==> src/rtl/systolic_conv_scheduler_if.sv <==
// Scheduler bus bundle: frame control, pixel memory read port, array window/results
// and the downstream result handshake.
// The scheduler uses the master view and the surrounding environment uses the slave view.
interface systolic_conv_scheduler_if #(
  parameter int DW = 8,
  parameter int AW = 6
);
  logic              start;
  logic              busy;
  logic              done;
  logic              pix_rd;
  logic [AW-1:0]     pix_addr;
  logic [DW-1:0]     pix_data;
  logic [16*DW-1:0]  win_flat;
  logic              arr_rst;
  logic [DW-1:0]     arr_c11;
  logic [DW-1:0]     arr_c12;
  logic [DW-1:0]     arr_c21;
  logic [DW-1:0]     arr_c22;
  logic              res_valid;
  logic              res_ready;
  logic [7:0]        res_row;
  logic [7:0]        res_col;
  logic [4*DW-1:0]   res_data;

  modport master (
    input  start, pix_data, arr_c11, arr_c12, arr_c21, arr_c22, res_ready,
    output busy, done, pix_rd, pix_addr, win_flat, arr_rst,
           res_valid, res_row, res_col, res_data
  );

  modport slave (
    output start, pix_data, arr_c11, arr_c12, arr_c21, arr_c22, res_ready,
    input  busy, done, pix_rd, pix_addr, win_flat, arr_rst,
           res_valid, res_row, res_col, res_data
  );
endinterface

==> src/rtl/systolic_conv_scheduler.sv <==
// Frame-level controller for the 3x3 systolic array.
// The image is cut into overlapping 4x4 windows with stride 2, and the windows are visited in raster order.
// For each window the controller reads 16 pixels, runs the array, and hands off the 2x2 result.
//
// state | meaning
// IDLE  | array held in reset, waiting for start
// LOAD  | k=0..16: read 16 pixels, fill window one cycle behind the read
// RUN   | array out of reset for ARRAY_LAT cycles, result captured on the last
// OUT   | result presented on res_*, waits for res_ready
module systolic_conv_scheduler #(
  parameter int IMG_W     = 8,
  parameter int IMG_H     = 8,
  parameter int DW        = 8,
  parameter int AW        = 6,
  parameter int ARRAY_LAT = 24
) (
  input  logic clk,
  input  logic rst,
  systolic_conv_scheduler_if.master bus
);
  localparam int NT_R = (IMG_H - 2) / 2;
  localparam int NT_C = (IMG_W - 2) / 2;
  localparam int RCW  = (ARRAY_LAT > 1) ? $clog2(ARRAY_LAT) : 1;

  typedef enum logic [1:0] {IDLE, LOAD, RUN, OUT} state_t;

  state_t                state, state_nxt;
  logic [4:0]            k;
  logic [3:0]            k_m1;
  logic [RCW-1:0]        run_cnt;
  logic [7:0]            tr, tc;
  logic [15:0][DW-1:0]   win;
  logic [4*DW-1:0]       res_q;
  logic [7:0]            row_q, col_q;
  logic                  done_q;
  logic                  load_end, run_end, last_col, last_tile;
  logic [AW-1:0]         addr;

  assign k_m1      = 4'(k - 5'd1);
  assign load_end  = (k == 5'd16);
  assign run_end   = (run_cnt == '0);
  assign last_col  = (tc == 8'(NT_C - 1));
  assign last_tile = last_col && (tr == 8'(NT_R - 1));
  assign addr      = (AW'(tr) * AW'(2) + AW'(k[3:2])) * AW'(IMG_W)
                   + AW'(tc) * AW'(2) + AW'(k[1:0]);

  // State register
  always_ff @(posedge clk) begin
    if (rst) state <= IDLE;
    else     state <= state_nxt;
  end

  // Next-state decode; res_ready only matters in OUT, start only in IDLE
  always_comb begin
    state_nxt = state;
    case (state)
      IDLE:    if (bus.start) state_nxt = LOAD;
      LOAD:    if (load_end) state_nxt = RUN;
      RUN:     if (run_end) state_nxt = OUT;
      OUT:     if (bus.res_ready) state_nxt = last_tile ? IDLE : LOAD;
      default: state_nxt = IDLE;
    endcase
  end

  // Datapath: load counter, latency down-counter, window fill, tile indices, result capture
  always_ff @(posedge clk) begin
    if (rst) begin
      k       <= '0;
      run_cnt <= '0;
      tr      <= '0;
      tc      <= '0;
      win     <= '0;
      res_q   <= '0;
      row_q   <= '0;
      col_q   <= '0;
      done_q  <= 1'b0;
    end else begin
      done_q <= (state == OUT) && bus.res_ready && last_tile;
      case (state)
        IDLE: begin
          if (bus.start) begin
            tr <= '0;
            tc <= '0;
            k  <= '0;
          end
        end
        LOAD: begin
          if (k != 5'd0) win[k_m1] <= bus.pix_data;
          if (load_end) begin
            k       <= '0;
            run_cnt <= RCW'(ARRAY_LAT - 1);
          end else begin
            k <= k + 5'd1;
          end
        end
        RUN: begin
          if (run_end) begin
            res_q <= {bus.arr_c22, bus.arr_c21, bus.arr_c12, bus.arr_c11};
            row_q <= tr;
            col_q <= tc;
          end else begin
            run_cnt <= run_cnt - RCW'(1);
          end
        end
        OUT: begin
          if (bus.res_ready) begin
            if (last_col) begin
              tc <= '0;
              tr <= last_tile ? 8'd0 : tr + 8'd1;
            end else begin
              tc <= tc + 8'd1;
            end
          end
        end
        default: ;
      endcase
    end
  end

  // Moore outputs from the current state and the load counter
  always_comb begin
    bus.busy      = (state != IDLE);
    bus.pix_rd    = 1'b0;
    bus.pix_addr  = '0;
    bus.arr_rst   = 1'b1;
    bus.res_valid = 1'b0;
    case (state)
      LOAD: begin
        if (!load_end) begin
          bus.pix_rd   = 1'b1;
          bus.pix_addr = addr;
        end
      end
      RUN:     bus.arr_rst = 1'b0;
      OUT:     bus.res_valid = 1'b1;
      default: ;
    endcase
  end

  assign bus.done     = done_q;
  assign bus.win_flat = win;
  assign bus.res_data = res_q;
  assign bus.res_row  = row_q;
  assign bus.res_col  = col_q;
endmodule

==> src/flat_wrapper.sv <==
// flat-port wrapper written by rule: the top's interface ports become plain ports
module systolic_conv_scheduler_flat 
#(
  parameter int IMG_W     = 8,
  parameter int IMG_H     = 8,
  parameter int DW        = 8,
  parameter int AW        = 6,
  parameter int ARRAY_LAT = 24
)
  (clk, rst, bus_start, bus_pix_data, bus_arr_c11, bus_arr_c12, bus_arr_c21, bus_arr_c22, bus_res_ready, bus_busy, bus_done, bus_pix_rd, bus_pix_addr, bus_win_flat, bus_arr_rst, bus_res_valid, bus_res_row, bus_res_col, bus_res_data);
  systolic_conv_scheduler_if #(.DW(DW), .AW(AW)) bus_i ();
  input  logic clk;
  input  logic rst;
  input wire logic [$bits(bus_i.start)-1:0] bus_start;
  input wire logic [$bits(bus_i.pix_data)-1:0] bus_pix_data;
  input wire logic [$bits(bus_i.arr_c11)-1:0] bus_arr_c11;
  input wire logic [$bits(bus_i.arr_c12)-1:0] bus_arr_c12;
  input wire logic [$bits(bus_i.arr_c21)-1:0] bus_arr_c21;
  input wire logic [$bits(bus_i.arr_c22)-1:0] bus_arr_c22;
  input wire logic [$bits(bus_i.res_ready)-1:0] bus_res_ready;
  output wire logic [$bits(bus_i.busy)-1:0] bus_busy;
  output wire logic [$bits(bus_i.done)-1:0] bus_done;
  output wire logic [$bits(bus_i.pix_rd)-1:0] bus_pix_rd;
  output wire logic [$bits(bus_i.pix_addr)-1:0] bus_pix_addr;
  output wire logic [$bits(bus_i.win_flat)-1:0] bus_win_flat;
  output wire logic [$bits(bus_i.arr_rst)-1:0] bus_arr_rst;
  output wire logic [$bits(bus_i.res_valid)-1:0] bus_res_valid;
  output wire logic [$bits(bus_i.res_row)-1:0] bus_res_row;
  output wire logic [$bits(bus_i.res_col)-1:0] bus_res_col;
  output wire logic [$bits(bus_i.res_data)-1:0] bus_res_data;
  assign bus_i.start = bus_start;
  assign bus_i.pix_data = bus_pix_data;
  assign bus_i.arr_c11 = bus_arr_c11;
  assign bus_i.arr_c12 = bus_arr_c12;
  assign bus_i.arr_c21 = bus_arr_c21;
  assign bus_i.arr_c22 = bus_arr_c22;
  assign bus_i.res_ready = bus_res_ready;
  assign bus_busy = bus_i.busy;
  assign bus_done = bus_i.done;
  assign bus_pix_rd = bus_i.pix_rd;
  assign bus_pix_addr = bus_i.pix_addr;
  assign bus_win_flat = bus_i.win_flat;
  assign bus_arr_rst = bus_i.arr_rst;
  assign bus_res_valid = bus_i.res_valid;
  assign bus_res_row = bus_i.res_row;
  assign bus_res_col = bus_i.res_col;
  assign bus_res_data = bus_i.res_data;
  systolic_conv_scheduler #(.IMG_W(IMG_W), .IMG_H(IMG_H), .DW(DW), .AW(AW), .ARRAY_LAT(ARRAY_LAT)) u_core (.clk(clk), .rst(rst), .bus(bus_i));
endmodule
==> config.mk <==
export PLATFORM = ihp-sg13g2
export DESIGN_NAME = systolic_conv_scheduler_flat
export DESIGN_NICKNAME = d
export VERILOG_FILES = /design/src/rtl/systolic_conv_scheduler_if.sv /design/src/rtl/systolic_conv_scheduler.sv /design/src/flat_wrapper.sv
export SDC_FILE = /design/constraint.sdc
export NUM_CORES = 1
export LEC_CHECK = 0
export BUFFER_PORTS_ARGS = -buffer_cell sg13g2_buf_2
export CORE_MARGIN = 35
export CORE_UTILIZATION = 55
export CTS_CLUSTER_DIAMETER = 40
export DETAILED_ROUTE_END_ITERATION = 8
export GPL_TIMING_DRIVEN = 0
export PLACE_DENSITY = 0.8
export SLEW_MARGIN = 30
export SYNTH_ARGS = -nofsm -noshare
export SYNTH_HDL_FRONTEND = slang
export SYNTH_SLANG_ARGS = --single-unit
==> constraint.sdc <==
create_clock -name clk -period 1.65 [get_ports clk]
set_clock_uncertainty 0.1 [all_clocks]
set_input_delay 0.165 -clock clk [delete_from_list [all_inputs] [get_ports clk]]
set_output_delay 0.165 -clock clk [all_outputs]
set_load 0.02 [all_outputs]
==> results_dict.tcl, run 1 <==
set metrics [dict create \
    fin_crit_ns 1.63 \
    diodes 0 \
    finalSetupViolCount 0 \
    cp.required_ns 1.38 \
    path_max_fanout 8 \
    worstPathArrival_ns 1.36 \
    syn_area_um2 17200 \
    start_kind "flop" \
    clkLatencyLatePin_ns 0.30 \
    relSlewSlack_pct 87.1 \
    ys_warn_count 1 \
    hold_class "input port to flop" \
    nWellTaps 0 \
    grt_overflow 0 \
    die_h_um 247 \
    cts-root-buf "buf_8" \
    fp-row-count 46 \
    grt_pass1_vias 9162 \
    drtIter0Drc 542 \
    critPathCaptureType "output pin" \
    grtUsagemetal2_pct 26.2 \
    cts_tree "built" \
    finalMaxSlewViolations 0 \
    critPathBufInv 5 \
    grt_setup_unrepaired "yes" \
    wl_metal2_um 26000 \
    final_cell_mix "nand2_1 (303), buf_2 (242), tiehi (205)" \
    ant_nets 0 \
    cts_buffer_depth 3 \
    path_delay_family "buffers and inverters" \
    rr_startpoint "u_core.state[0]" \
    io_pins 231 \
    grt_max_degree 9 \
    cap_violations 0 \
    crit_type "flop to output pin" \
    cts_buffers 49 \
    layout.nets 1665 \
    status "completed" \
    dp_hpwl_um 35700 \
    drtPass1Iterations 4 \
    crit_chain "buf_8 > buf_16 > buf_1 > or4_1 > o21ai_1 > buf_4 > nor2_1 > buf_2" \
    grt_pass1_wl_um 70100 \
    dieArea_um2 60900 \
    htreeDepth 3 \
    ys_seq_elements 205 \
    start_util_pct 56.0 \
    fillCellCount 1199 \
    synth_largest_area_cell "dfrbpq_1" \
    fmax_ghz 0.614 \
    viasPerCell 5.50 \
    worstMarginPinSlew_ns 0.324 \
    finalCritPeriodShare_pct 98.7 \
    synth_area_leaders "dfrbpq_1 (58%), nand2_1 (13%), a21oi_1 (10%)" \
    clk_pin_slew_ns 0.02 \
    drv_fanout 0 \
    area_delta_synth_final_pct 43.5 \
    cts_sinks 205 \
    grt_use_metal3_pct 14.2 \
    cpPeakStageDelay_ns 0.21 \
    totalWireLength_um 48000 \
    utilization_pct 80.4 \
    die_w_um 247 \
    p_leak_nw 571 \
    drive_above_1_share_pct 23.8 \
    reg2reg_slack_ns 0.06 \
    grt_usage_pct 10.1 \
    metal3WireLength_um 19200 \
    vdd_drop_max_v 0.0115 \
    use_metal4_pct 1.16 \
    synth-main-ff-cell "dfrbpq_1" \
    hold_end "u_core.bus.win_flat[55]" \
    critPathSlowestCell "or4_1" \
    gp_congestion 0.536 \
    antenna_found_initial 0 \
    yosysUniqueCellTypes 36 \
    vias 9065 \
    power_density_nw_per_um2 551 \
    finalHoldViolations 0 \
    grt.busiest_layer "Metal2" \
    holdWs_ns 0.0610 \
    final_common_cell "nand2_1" \
    wl_metal4_um 2780 \
    drcViolationCount 0 \
    rr_worst_depth 13 \
    synthesis.instances 1037 \
    core_area_um2 30700 \
    hold_start "bus_pix_data[7]" \
    min_path_cells 3 \
    wl_per_cell_um 29.1 \
    numPortBuffers 221 \
    syn_area_per_cell_um2 16.6 \
    synth_top_area_share_pct 58.4 \
    timing.rr.end "u_core.bus.win_flat[82]" \
    ys_seq_area_share_pct 58.4 \
]
[tightest hold or removal path: stages]
cell	delay, ns
buf_1	0.15
nand2_1	0.06
a21oi_1	0.05
[registers in the layout (all words and copies together), names as in the netlist]
| register | cells |
|---|---|
| u_core.tr | 8 |
| u_core.bus.res_data | 32 |
| u_core.state | 2 |
| u_core.bus.res_col | 8 |
| u_core.bus.res_row | 8 |
| u_core.tc | 8 |
| u_core.bus.win_flat | 128 |
| u_core.bus.done | 1 |
| u_core.k | 5 |
| u_core.run_cnt | 5 |
[through the flow]
stage | setup TNS, ns | worst slack [ns] | cell area, µm² | instances | power [mW]
4_1_cts | 0 | 0.000540 | 24400 | 1650 | 13.6
6_report | 0 | 0.0217 | 24700 | 1649 | 13.6
2_1_floorplan | 0 | 0.366 | 18700 | 1241 | 6.99
3_3_place_gp | 0 | 0.198 | 20700 | 1462 | 7.10
5_1_grt | -0.455 | -0.0899 | 24700 | 1649 | 13.9
3_5_place_dp | -21.33 | -0.380 | 21200 | 1526 | 7.12
[kinds of logic after synthesis]
| logic type | share of synthesized area [%] |
|---|---|
| AND/OR/NAND/NOR | 21.6 |
| AO/OA/AOI/OAI | 12.8 |
| XOR/XNOR | 1.35 |
| buffers and inverters | 5.73 |
| multiplexers | 0.105 |
| flip-flops | 58.4 |
| other | 0.0422 |
[cell usage after synthesis (6+ instances only)]
master and n:
nand2_1 313, dfrbpq_1 205, a21oi_1 197, buf_1 60, nand2b_1 45, o21ai_1 31
nor2_1 26, buf_2 19, inv_1 16, and2_1 14, nor2b_1 13, xnor2_1 12
nand4_1 9, nor3_1 9, buf_8 8, nand3_1 7, buf_4 6, or3_1 6
[where the power goes]
| group | internal, mW | switching, mW | total [mW] |
|---|---|---|---|
| registers | 6.75 | 0.00749 | 6.76 |
| clock network | 4.58 | 1.89 | 6.47 |
| logic | 0.135 | 0.250 | 0.385 |
| total | 11.5 | 2.14 | 13.6 |
[how the worst max path moves through the flow]
stage               startpoint                       end  slack, ns  depth (start not counted)
5_1_grt            u_core.k[2]           bus_pix_addr[5]      -0.09                          8
3_3_place_gp   u_core.state[0]   u_core.bus.win_flat[87]       0.20                          9
4_1_cts        u_core.state[0]   u_core.bus.win_flat[84]     0.0005                         13
2_1_floorplan  u_core.state[0]  u_core.bus.win_flat[101]       0.37                         10
6_report           u_core.k[2]           bus_pix_addr[1]       0.02                          8
3_5_place_dp   u_core.state[1]     u_core.bus.res_row[7]      -0.38                         13
[what timing repair did]
action                                 in CTS  in global routing
pin swaps                                   9                  7
hold buffers                               33                  0
setup endpoints to repair                 166                142
setup buffers                              15                  4
resized for setup                          39                 48
endpoints found under the hold margin      33                  0
[routing by layer]
layer / vias to the layer above / share of wire, %
Metal4: 0 / 5.8
Metal2: 4214 / 54
Metal1: 4556 / -
Metal3: 295 / 40
Metal5: - / 0
[layout make-up]
type | count | area [µm²] | share of cell area, %
inverters | 18 | 102 | 0.411
clock inverters | 20 | 149 | 0.603
multi-input cells | 720 | 6280 | 25.4
tie cells | 205 | 1490 | 6.03
clock buffers | 59 | 2350 | 9.52
plain buffers | 85 | 885 | 3.59
flip-flops and latches | 205 | 10000 | 40.7
repair buffers | 337 | 3390 | 13.7
No activity file was read; power rests on OpenSTA's default activity.
==> run 2, diff against run 1 <==
- CORE_MARGIN: 35 -> 20
==> results_dict.tcl, run 2 (synthesis gave the netlist of run 1 again) <==
set metrics [dict create \
    combPwrFrac_pct 2.9 \
    grtUsagemetal2_pct 31.8 \
    wl_per_cell_um 26.4 \
    p_sw_share_pct 15.7 \
    grt_pass1_vias 8764 \
    die_w_um 217 \
    layout.nets 1680 \
    fin_crit_ns 1.63 \
    placed_area_um2 21200 \
    seq_area_um2 10100 \
    drive_above_1_share_pct 23.3 \
    grt.busiest_layer "Metal2" \
    hold_class "input port to flop" \
    p_int_mw 11.2 \
    cp.required_ns 1.38 \
    fillCellCount 1162 \
    setup_tns_ns 0 \
    cap_violations 0 \
    finalSetupViolCount 0 \
    use_metal4_pct 0.234 \
    nWellTaps 0 \
    antenna_found_initial 0 \
    grt_use_metal3_pct 17.4 \
    final_cell_mix "nand2_1 (304), buf_2 (244), tiehi (205)" \
    relSlewSlack_pct 86.8 \
    grt_usage_pct 12.0 \
    post-route-cell-area_um2 24700 \
    crit_type "flop to output pin" \
    finalHoldViolations 0 \
    final_common_cell "nand2_1" \
    htreeDepth 3 \
    reg2reg_slack_ns 0.05 \
    cts_sinks 205 \
    power_density_nw_per_um2 538 \
    pre_cts_ws_ns -0.364 \
    fp-row-count 46 \
    cts_tree "built" \
    worst_slack_ns 0.0175 \
    drcViolationCount 0 \
    io_pins 231 \
    grt_max_degree 9 \
    die_h_um 217 \
    status "completed" \
    drtPass1Iterations 4 \
    seqPwrFrac_pct 50.9 \
    numPortBuffers 221 \
    viasPerCell 5.39 \
    p_leak_nw 582 \
    grt_overflow 0 \
    cts-root-buf "buf_8" \
    totalWireLength_um 43900 \
    path_max_fanout 7 \
    utilization_pct 80.4 \
    clockPowerShare_pct 46.2 \
    dp_hpwl_um 32100 \
    core_area_um2 30700 \
    grt_pass1_wl_um 64600 \
    gp_congestion 0.567 \
    cts_buffer_depth 3 \
    critPathCaptureType "output pin" \
    worstPathArrival_ns 1.37 \
    clk_pin_slew_ns 0.02 \
    vias 8974 \
    clkLatencyLatePin_ns 0.31 \
    worstMarginPinSlew_ns 0.330 \
    start_kind "flop" \
    drv_fanout 0 \
    drtIter0Drc 458 \
    ant_nets 0 \
    area_delta_synth_final_pct 43.5 \
    largest_reg_flops 128 \
    fmax_ghz 0.613 \
    vdd_drop_max_v 0.0189 \
    multiInputGateArea_um2 6250 \
    finalCritPeriodShare_pct 98.9 \
    diodes 0 \
    finalMaxSlewViolations 0 \
    dieArea_um2 47000 \
    start_util_pct 56.0 \
    switchingPower_mw 2.08 \
    cts_buffers 48 \
]
==> run 2: changes by cell type in the layout (fill, tap and decap cells not counted), sizes merged <==
cell	delta
buf	+13
inv	+2
==> run 2: final timing paths <==
kind	end	from	depth (start not counted)
setup / recovery	bus_pix_addr[2]	u_core.k[2]	8
hold / removal	u_core.bus.win_flat[35]	bus_pix_data[3]	3
setup reg to reg	u_core.bus.res_col[7]	u_core.state[1]	13
hold reg to reg	u_core.bus.res_row[2]	u_core.bus.res_row[2]	2
==> run 2: final cells by class <==
class	instances	area share (%)
multi-input cells	720	25.3
repair buffers	351	14.4
clock inverters	22	0.610
flip-flops and latches	205	40.7
inverters	18	0.412
plain buffers	87	3.51
clock buffers	56	8.97
tie cells	205	6.03
==> run 2: repair_timing <==
| action | 4_1_cts | 5_1_grt |
|---|---|---|
| hold buffers | 33 | 0 |
| pin swaps | 9 | 11 |
| endpoints found under the hold margin | 33 | 0 |
| gates resized for setup | 36 | 58 |
| setup buffers | 9 | 24 |
| endpoints found under the setup margin | 166 | 123 |
==> run 2: routing by layer <==
metal | wire length [µm] | vias up | part of all wire, %
Metal5 | 0 | - | 0
Metal4 | 1950 | 0 | 4.4
Metal3 | 18200 | 246 | 41
Metal2 | 23800 | 4142 | 54
Metal1 | - | 4586 | -
==> run 2: per-stage QoR <==
| stage | hold slack, ns | power, mW | std cells |
|---|---|---|---|
| floorplan | 0.166 | 6.99 | 1241 |
| global placement | 0.184 | 7.10 | 1462 |
| detailed placement | 0.190 | 7.12 | 1526 |
| CTS | 0.0419 | 13.3 | 1641 |
| global route | 0.0459 | 13.6 | 1664 |
| finish | 0.0649 | 13.3 | 1664 |
==> run 2: power groups by stage <==
stage | Sequential, mW | Clock (mW) | Combinational, mW
3_3_place_gp | 6.81 | 0 | 0.291
3_5_place_dp | 6.81 | 0 | 0.314
5_1_grt | 6.76 | 6.38 | 0.423
2_1_floorplan | 6.81 | 0 | 0.179
4_1_cts | 6.76 | 6.17 | 0.363
6_report | 6.76 | 6.14 | 0.386
==> run 2: worst max-delay path, cell delays in order (launching register included) <==
cell and delay (ns):
dfrbpq_2 0.19, buf_8 0.08, buf_2 0.10, buf_1 0.09
or4_1 0.18, o21ai_1 0.12, buf_4 0.16, nor2_1 0.05
buf_2 0.10
==> run 3, diff against run 2 <==
- CORE_UTILIZATION: 55 -> 49
- PLACE_DENSITY: 0.8 -> 0.75
- clock period: 1.65 -> 1.33 ns (I/O delays scaled with it)
==> results_dict.tcl, run 3 (synthesis gave the netlist of run 1 again) <==
set metrics [dict create \
    finalHoldViolations 0 \
    largest_reg_flops 128 \
    fp-row-count 48 \
    grt_pass1_vias 9349 \
    cts_sinks 205 \
    hold_class "input port to flop" \
    area_delta_synth_final_pct 67.3 \
    gp_congestion 0.543 \
    die_w_um 227 \
    die_h_um 227 \
    dp_hpwl_um 33100 \
    diodes 0 \
    start_kind "flop" \
    clk_pin_slew_ns 0.02 \
    wl_per_cell_um 30.1 \
    antenna_found_initial 0 \
    totalWireLength_um 52100 \
    numPortBuffers 221 \
    finalMaxSlewViolations 0 \
    nWellTaps 0 \
    drcViolationCount 0 \
    vdd_drop_max_v 0.0127 \
    drive_above_1_share_pct 49.0 \
    crit_type "flop to output pin" \
    core_area_um2 34000 \
    layout.nets 1746 \
    cts-root-buf "buf_8" \
    relSlewSlack_pct 83.9 \
    drtPass1Iterations 4 \
    p_leak_nw 638 \
    grt_max_degree 9 \
    violations "negative setup slack" \
    viasPerCell 5.63 \
    io_pins 231 \
    cap_violations 0 \
    finalCritPeriodShare_pct 125 \
    fin_cells 1730 \
    cts_buffer_depth 3 \
    grt_overflow 0 \
    dieArea_um2 51700 \
    fmax_ghz 0.601 \
    cts_tree "built" \
    clkLatencyLatePin_ns 0.30 \
    drv_fanout 0 \
    worst_slack_ns -0.333 \
    worstMarginPinSlew_ns 0.404 \
    grt_usage_pct 11.7 \
    drtIter0Drc 493 \
    grt_pass1_wl_um 69700 \
    fillCellCount 1095 \
    htreeDepth 3 \
    path_max_fanout 2 \
    cp.required_ns 1.10 \
    cts_buffers 49 \
    power_density_nw_per_um2 583 \
    final_common_cell "buf_2" \
    grt_setup_unrepaired "yes" \
    critPathCaptureType "output pin" \
    start_util_pct 50.6 \
    final_cell_mix "buf_2 (236), nand2_2 (230), tiehi (205)" \
    worstPathArrival_ns 1.43 \
    status "finished with violations" \
    fin_crit_ns 1.66 \
    vias 9737 \
    finalSetupViolCount 176 \
    placedCellCount 1526 \
    ant_nets 0 \
    utilization_pct 84.7 \
]
==> run 3: cell types whose count changed in the layout (fill, tap and decap cells not counted), moves of 9 or more <==
cell / previous run / this run
nand2_2: 9 / 230
buf_1: 118 / 130
and2_2: 0 / 9
buf_16: 41 / 74
buf_8: 36 / 83
a21oi_2: 9 / 157
a21oi_1: 189 / 41
buf_4: 22 / 5
nand2_1: 304 / 83
and2_1: 14 / 5
==> run 3: layer usage <==
layer   routed length, µm  part of all wire [%]  up-vias  track usage, %
Metal5                 12                 0.023        -               0
Metal4               2960                   5.7        2           0.793
Metal3              20500                    39      379            17.1
Metal2              28600                    55     4634            30.6
Metal1                  -                     -     4722               -
==> run 3: path summary, 6_finish.rpt <==
kind	from	end	slack [ns]	cells past startpoint
hold reg to reg	u_core.bus.res_data[26]	u_core.bus.res_data[26]	0.19	2
hold / removal	bus_pix_data[3]	u_core.bus.win_flat[3]	0.05	3
setup reg to reg	u_core.state[1]	u_core.bus.res_row[7]	-0.20	13
setup / recovery	u_core.k[2]	bus_pix_addr[5]	-0.33	8
==> run 3: repair_timing <==
action                                 in CTS  in global routing
hold buffers                               33                  0
setup endpoints to repair                 213                209
endpoints found under the hold margin      34                  0
setup buffers                              62                 61
pin swaps                                  75                166
resized for setup                         297                372
==> run 3: metrics by stage <==
| step | setup slack [ns] | setup TNS [ns] | power (mW) | instance area [µm²] | hold WS [ns] |
|---|---|---|---|---|---|
| finish | -0.333 | -19.78 | 16.8 | 28800 | 0.0549 |
| global placement | -0.126 | -6.91 | 8.81 | 20700 | 0.185 |
| global route | -0.432 | -30.18 | 17.1 | 28800 | 0.0450 |
| detailed placement | -0.725 | -83.01 | 8.84 | 21200 | 0.188 |
| floorplan | 0.0457 | 0 | 8.67 | 18700 | 0.134 |
| CTS | -0.249 | -9.90 | 16.6 | 26200 | 0.0241 |
==> run 3: layout make-up <==
type / count / area [µm²] / area share, %
clock buffers: 58 / 2240 / 7.78
flip-flops and latches: 205 / 10100 / 34.9
inverters: 18 / 125 / 0.435
tie cells: 205 / 1490 / 5.17
multi-input cells: 720 / 7960 / 27.6
clock inverters: 21 / 145 / 0.504
plain buffers: 76 / 1160 / 4.02
repair buffers: 427 / 5620 / 19.5
==> run 3: critical path: stages (launching register included) <==
cell      delay, ns
dfrbpq_2       0.19
buf_8          0.08
buf_16         0.07
or2_1          0.11
a21o_1         0.14
a221oi_1       0.19
xnor2_1        0.14
nor2_1         0.10
buf_2          0.13
==> run 3: where the power goes <==
part | switching (mW) | internal [mW]
logic | 0.400 | 0.245
clock network | 2.35 | 5.41
registers | 0.0115 | 8.38
